File: src/rtl/telemetry_packetizer_if.sv
// Byte-wide UART handshake between the telemetry packetizer (master) and a transmitter (slave).
interface telemetry_packetizer_if;
   logic [7:0] tx_byte;
   logic       transmit;
   logic       is_transmitting;

   modport master (output tx_byte, output transmit, input is_transmitting);
   modport slave  (input tx_byte, input transmit, output is_transmitting);
endinterface

File: src/rtl/telemetry_packetizer.sv
// Snapshots NUM_CH sensor channels on a manual or periodic trigger and streams them to a UART as
// SYNC, SEQ, LEN, payload (channel 0 first, MSB byte first), XOR checksum.
module telemetry_packetizer #(
   parameter int unsigned NUM_CH        = 7,
   parameter int unsigned DATA_W        = 10,
   parameter logic [7:0]  SYNC_BYTE     = 8'hA5,
   parameter bit          AUTO_MODE     = 1'b1,
   parameter int unsigned PERIOD_CYCLES = 5_000_000
) (
   input  logic                     CLOCK_50,
   input  logic                     reset,
   input  logic [NUM_CH*DATA_W-1:0] ch_data,
   input  logic                     sample,
   telemetry_packetizer_if.master   uart,
   output logic                     busy,
   output logic [7:0]               frame_count,
   output logic                     overrun
);
   localparam int unsigned Bpc      = (DATA_W + 7) / 8;
   localparam int unsigned LenBytes = NUM_CH * Bpc;
   localparam int unsigned PayW     = LenBytes * 8;
   localparam int unsigned CntW     = $clog2(PERIOD_CYCLES);
   localparam int unsigned IdxW     = 9;
   localparam logic [IdxW-1:0] ChkIdx  = IdxW'(LenBytes + 3);
   localparam logic [IdxW-1:0] DoneIdx = IdxW'(LenBytes + 4);

   if (LenBytes > 255) begin : g_len_check
      $error("NUM_CH*ceil(DATA_W/8) must not exceed 255");
   end
   if (PERIOD_CYCLES < 64) begin : g_period_check
      $error("PERIOD_CYCLES must be at least 64");
   end

   typedef enum logic [2:0] {StIdle, StLoad, StIssue, StWaitStart, StWaitDone} state_e;

   state_e              state_q, state_d;
   logic [CntW-1:0]     period_q;
   logic [IdxW-1:0]     idx_q, idx_d;
   logic [7:0]          chk_q, chk_d;
   logic [PayW-1:0]     pay_q, pay_d;
   logic [1:0]          wait_q, wait_d;
   logic [7:0]          tx_byte_q, tx_byte_d;
   logic                transmit_q, transmit_d;
   logic [7:0]          fc_q, fc_d;
   logic                overrun_q, overrun_d;
   logic                tick, trigger, byte_done;
   logic [PayW-1:0]     padded;
   logic [7:0]          cur_byte;

   assign tick    = (period_q == CntW'(PERIOD_CYCLES - 1));
   assign trigger = sample || (AUTO_MODE && tick);

   // Each channel gets a Bpc-byte slot; channel 0 sits at the top so payload leaves MSB-first.
   always_comb begin
      padded = '0;
      for (int k = 0; k < NUM_CH; k++) begin
         padded[(NUM_CH - 1 - k) * Bpc * 8 +: DATA_W] = ch_data[k * DATA_W +: DATA_W];
      end
   end

   always_comb begin
      if (idx_q == IdxW'(0))      cur_byte = SYNC_BYTE;
      else if (idx_q == IdxW'(1)) cur_byte = fc_q;
      else if (idx_q == IdxW'(2)) cur_byte = 8'(LenBytes);
      else if (idx_q == ChkIdx)   cur_byte = chk_q;
      else                        cur_byte = pay_q[PayW-1 -: 8];
   end

   always_comb begin
      state_d    = state_q;
      idx_d      = idx_q;
      chk_d      = chk_q;
      pay_d      = pay_q;
      wait_d     = wait_q;
      tx_byte_d  = tx_byte_q;
      transmit_d = 1'b0;
      fc_d       = fc_q;
      overrun_d  = overrun_q;
      byte_done  = 1'b0;
      if (trigger && state_q != StIdle) overrun_d = 1'b1;
      unique case (state_q)
         StIdle: begin
            if (trigger) begin
               pay_d   = padded;
               state_d = StLoad;
            end
         end
         StLoad: begin
            idx_d   = '0;
            chk_d   = '0;
            state_d = StIssue;
         end
         StIssue: begin
            if (!uart.is_transmitting) begin
               tx_byte_d  = cur_byte;
               transmit_d = 1'b1;
               idx_d      = idx_q + 1'b1;
               wait_d     = '0;
               if (idx_q != '0 && idx_q != ChkIdx) chk_d = chk_q ^ cur_byte;
               if (idx_q > IdxW'(2) && idx_q != ChkIdx) pay_d = pay_q << 8;
               state_d    = StWaitStart;
            end
         end
         StWaitStart: begin
            // A UART that never raises its busy flag is treated as having sent the byte.
            if (uart.is_transmitting) state_d = StWaitDone;
            else if (wait_q == 2'd3)  byte_done = 1'b1;
            else                      wait_d = wait_q + 1'b1;
         end
         StWaitDone: begin
            if (!uart.is_transmitting) byte_done = 1'b1;
         end
         default: state_d = StIdle;
      endcase
      if (byte_done) begin
         if (idx_q == DoneIdx) begin
            state_d = StIdle;
            fc_d    = fc_q + 1'b1;
         end else begin
            state_d = StIssue;
         end
      end
   end

   always_ff @(posedge CLOCK_50) begin
      if (reset) begin
         state_q    <= StIdle;
         period_q   <= '0;
         idx_q      <= '0;
         chk_q      <= '0;
         pay_q      <= '0;
         wait_q     <= '0;
         tx_byte_q  <= '0;
         transmit_q <= 1'b0;
         fc_q       <= '0;
         overrun_q  <= 1'b0;
      end else begin
         state_q    <= state_d;
         period_q   <= tick ? '0 : period_q + 1'b1;
         idx_q      <= idx_d;
         chk_q      <= chk_d;
         pay_q      <= pay_d;
         wait_q     <= wait_d;
         tx_byte_q  <= tx_byte_d;
         transmit_q <= transmit_d;
         fc_q       <= fc_d;
         overrun_q  <= overrun_d;
      end
   end

   assign uart.tx_byte  = tx_byte_q;
   assign uart.transmit = transmit_q;
   assign busy          = (state_q != StIdle);
   assign frame_count   = fc_q;
   assign overrun       = overrun_q;
endmodule

File: src/flat_wrapper.sv
// flat-port wrapper written by rule: the top's interface ports become plain ports
module telemetry_packetizer_flat 
#(
   parameter int unsigned NUM_CH        = 7,
   parameter int unsigned DATA_W        = 10,
   parameter logic [7:0]  SYNC_BYTE     = 8'hA5,
   parameter bit          AUTO_MODE     = 1'b1,
   parameter int unsigned PERIOD_CYCLES = 5_000_000
)
  (CLOCK_50, reset, ch_data, sample, busy, frame_count, overrun, uart_tx_byte, uart_transmit, uart_is_transmitting);
  telemetry_packetizer_if uart_i ();
  input  logic CLOCK_50;
  input  logic reset;
  input  logic [NUM_CH*DATA_W-1:0] ch_data;
  input  logic sample;
  output logic busy;
  output logic [7:0] frame_count;
  output logic overrun;
  output wire logic [$bits(uart_i.tx_byte)-1:0] uart_tx_byte;
  output wire logic [$bits(uart_i.transmit)-1:0] uart_transmit;
  input wire logic [$bits(uart_i.is_transmitting)-1:0] uart_is_transmitting;
  assign uart_tx_byte = uart_i.tx_byte;
  assign uart_transmit = uart_i.transmit;
  assign uart_i.is_transmitting = uart_is_transmitting;
  telemetry_packetizer #(.NUM_CH(NUM_CH), .DATA_W(DATA_W), .SYNC_BYTE(SYNC_BYTE), .AUTO_MODE(AUTO_MODE), .PERIOD_CYCLES(PERIOD_CYCLES)) u_core (.CLOCK_50(CLOCK_50), .reset(reset), .ch_data(ch_data), .sample(sample), .uart(uart_i), .busy(busy), .frame_count(frame_count), .overrun(overrun));
endmodule
File: config.mk
export PLATFORM = ihp-sg13g2
export DESIGN_NAME = telemetry_packetizer_flat
export DESIGN_NICKNAME = d
export VERILOG_FILES = /design/src/rtl/telemetry_packetizer_if.sv /design/src/rtl/telemetry_packetizer.sv /design/src/flat_wrapper.sv
export SDC_FILE = /design/constraint.sdc
export NUM_CORES = 1
export LEC_CHECK = 0
export BUFFER_PORTS_ARGS = -buffer_cell sg13g2_buf_2
export CAP_MARGIN = 20
export CORE_UTILIZATION = 38
export DETAILED_ROUTE_END_ITERATION = 8
export GPL_ROUTABILITY_DRIVEN = 0
export HOLD_SLACK_MARGIN = 0.1
export SLEW_MARGIN = 20
export SYNTH_ARGS = -nofsm -noshare
export SYNTH_HDL_FRONTEND = slang
export SYNTH_SLANG_ARGS = --single-unit
File: constraint.sdc
create_clock -name CLOCK_50 -period 1.4 [get_ports CLOCK_50]
set_clock_uncertainty 0.2 [all_clocks]
set_input_delay 0.35 -clock CLOCK_50 [delete_from_list [all_inputs] [get_ports CLOCK_50]]
set_output_delay 0.35 -clock CLOCK_50 [all_outputs]
set_load 0.01 [all_outputs]
==> flow_summary.ini <==
[status]
outcome = complete, but fails checks
violations = max-fanout violations, negative setup slack

[worst_setup_path]
crit_slowest_cell = dfrbpq_1
endpoint_kind = flop
critPathLaunchType = flop
path_class = flop to flop
cp_max_fo = 4
max_stage_delay_ps = 180
crit_chain = and3_1 > nand4_1 > buf_1 > nor4_2 > buf_2 > buf_8 > buf_16 > buf_8 > o21ai_1 > a21oi_1
cp.required_ps = 1440
critPathMostFrequentCell = buf_8
worstPathArrival_ps = 1670

[place]
port_buffers = 92
dpl.cell_count = 1522
dp_hpwl_mm = 28.77

[route]
vias = 9399
wl_per_cell_microns = 24.29
first_pass_iters = 4
wl_metal3_mm = 16.69
routed_via_density = 5.552
drc = 0
dr.first_iter.drc_count = 465
wl_mm = 41.12
ant_nets = 0
metal4_length_mm = 1.116
metal2_length_mm = 23.32

[power_and_ir_drop]
ir_drop_mv = 10.50
p_switching_mw = 2.618
p_int_mw = 11.55
power_leakage_nw = 1465
p_sw_share_pct = 18.48
power_density_nw_per_um2 = 506.6
power_frac_seq_pct = 50.9
power_frac_clock_pct = 36.0
pwr-share-comb_pct = 13.1

[logic_synthesis]
syn_inst = 1085
yosys_warnings = 1
netlist_top_cells_area = dfrbpq_1, mux2_1, a21oi_1
syn-mean-instance-area_sq_um = 16.86
synthFlopType = dfrbpq_1
ys_seq_area_share_pct = 46.85
synth_seq_cells = 175
yosys-top-cells-count = dfrbpq_1, a21oi_1, nor3_1, nor2_1, mux2_1
synth_area_sq_um = 18300
yosysMostFrequentCell = dfrbpq_1
yosysTopAreaCell = dfrbpq_1
ys_types = 34
synth_top_area_share_pct = 46.85

[clock_network]
root_buffer = buf_8
cts_tree = done
clk-insertion-delay-late_ps = 370
cts.sink_count = 175
clk_pin_slew_ps = 30
cts_buffers = 49
htree_levels = 5
clk_path_buf_depth = 3

[layout]
areaGrowthSynthToFinish_pct = 52.79
fin_nets = 1754
diodes = 0
finalNonFillerCells = 1693
n_fill_cell = 2363
layout-drive-gt1-share_pct = 32.66
multi_input_area_sq_um = 9293
sequential_cell_area_sq_um = 8578

[timing]
setup_viol = 159
finalMaxSlewViolations = 0
max_freq_mhz = 612.4
finalCritPeriodShare_pct = 116.6
rsz0062_at_grt = yes
tightestPinTransition_ps = 231.4
hold_violations = 0
whs_ps = 99.93
finalWorstSetupSlack_ps = -232.9
fin_crit_ps = 1633
drv_fanout = 1
relSlewSlack_pct = 90.77

[floorplanning]
die_y_microns = 254.4
coreArea_sq_um = 47160
nWellTaps = 0
die-area_sq_um = 64740
start_util_pct = 38.80
io_pins = 93
die_x_microns = 254.4
fp-row-count = 57

[global_route]
grt_overflow = 0
grt_pass1_wl_mm = 63.19
antenna_found_initial = 0
grt_usage_pct = 8.101
grt_max_degree = 17
grt_pass1_vias = 9796

[flow_run]
max-cap-violations = 0

[hold_path]
hold_class = flop to flop
[flip-flops by register name, summed over array words and instances (netlist names)]
| name | flops |
|---|---|
| u_core.overrun | 1 |
| u_core.wait_q | 2 |
| u_core.uart.tx_byte | 8 |
| u_core.frame_count | 8 |
| u_core.chk_q | 8 |
| u_core.pay_q | 112 |
| u_core.idx_q | 9 |
| u_core.uart.transmit | 1 |
| u_core.state_q | 3 |
| u_core.period_q | 23 |
[final cells by class]
type | instances | share of cell area, %
inverters | 20 | 0.4089
flip-flops and latches | 175 | 30.68
clock inverters | 15 | 0.2920
multi-input cells | 774 | 33.24
tie cells | 175 | 4.543
clock buffers | 49 | 5.380
repair buffers | 485 | 25.45
[placed cells by master (no fill, tap or decap), drive strengths merged]
cell type	netlist	layout
a21o	5	5
a22oi	2	2
and3	3	3
nand2b	13	13
or3	2	2
dfrbpq	175	175
nor2	74	74
buf	115	463
or2	6	6
nand2	27	27
nand4	21	21
nor2b	5	5
tiehi	1	175
nand3	68	68
and2	64	64
nand3b	7	7
o21ai	69	69
nor3	136	136
nor4	19	19
or4	4	4
a21oi	132	132
mux2	71	71
and4	2	2
inv	20	35
a221oi	9	9
xnor2	24	24
dlygate4sd3	0	71
xor2	11	11
[per-stage QoR]
stage	util [%]	area, sq um	setup WS, ps	total power, mW	TNS [ps]
after floorplan	-	20110	-50.21	8.192	-5500
after global placement	47.38	22340	-231.2	8.670	-26750
after detailed placement	47.41	22360	-528.2	8.692	-41400
after CTS	56.84	26810	-190.4	14.05	-19560
after global routing	59.28	27960	-275.8	14.62	-33190
final	59.28	27960	-232.9	14.16	-23100
[worst max-delay path: cells and delay by family (launching register included)]
kind            cells  cell delay, ps
buf+inv             5             500
flops               1             180
compound gates      2             170
simple gates        3             440
[final timing paths]
check	startpoint	to	slack (ps)	depth (start not counted)
worst min register to register	u_core.pay_q[47]	u_core.pay_q[47]	100	2
worst min-delay path	u_core.pay_q[47]	u_core.pay_q[47]	100	2
worst max-delay path	u_core.period_q[14]	u_core.pay_q[1]	-230	10
worst max register to register	u_core.period_q[14]	u_core.pay_q[1]	-230	10
[what timing repair did]
action	in CTS	in global routing
setup endpoints to repair	170	171
gates resized for setup	184	145
setup buffers	38	13
hold buffers	71	0
pin swaps	114	104
endpoints found under the hold margin	75	0
[per-layer routing]
metal   vias up  global-route usage (%)  share of wire (%)
Metal3      191                   12.26                 41
Metal1     4997                       -                  -
Metal4        0                 0.04685                2.7
Metal5        -                       0                  0
Metal2     4211                   21.02                 57
[cells by family after synthesis]
group / Yosys count / synth area share (%)
simple gates: 451 / 23.46
compound gates: 217 / 11.14
flops: 175 / 46.85
buf+inv: 135 / 8.686
mux: 71 / 7.040
xor+xnor: 35 / 2.776
other cells: 1 / 0.03966
[power groups by stage]
stage	sequential, mW	combinational (mW)	clock, mW
finish	7.21	1.86	5.09
CTS	7.20	1.71	5.14
floorplan	7.23	0.965	0
global route	7.22	2.01	5.39
detailed placement	7.26	1.44	0
global placement	7.25	1.42	0
(Power assumes the default switching activity.)
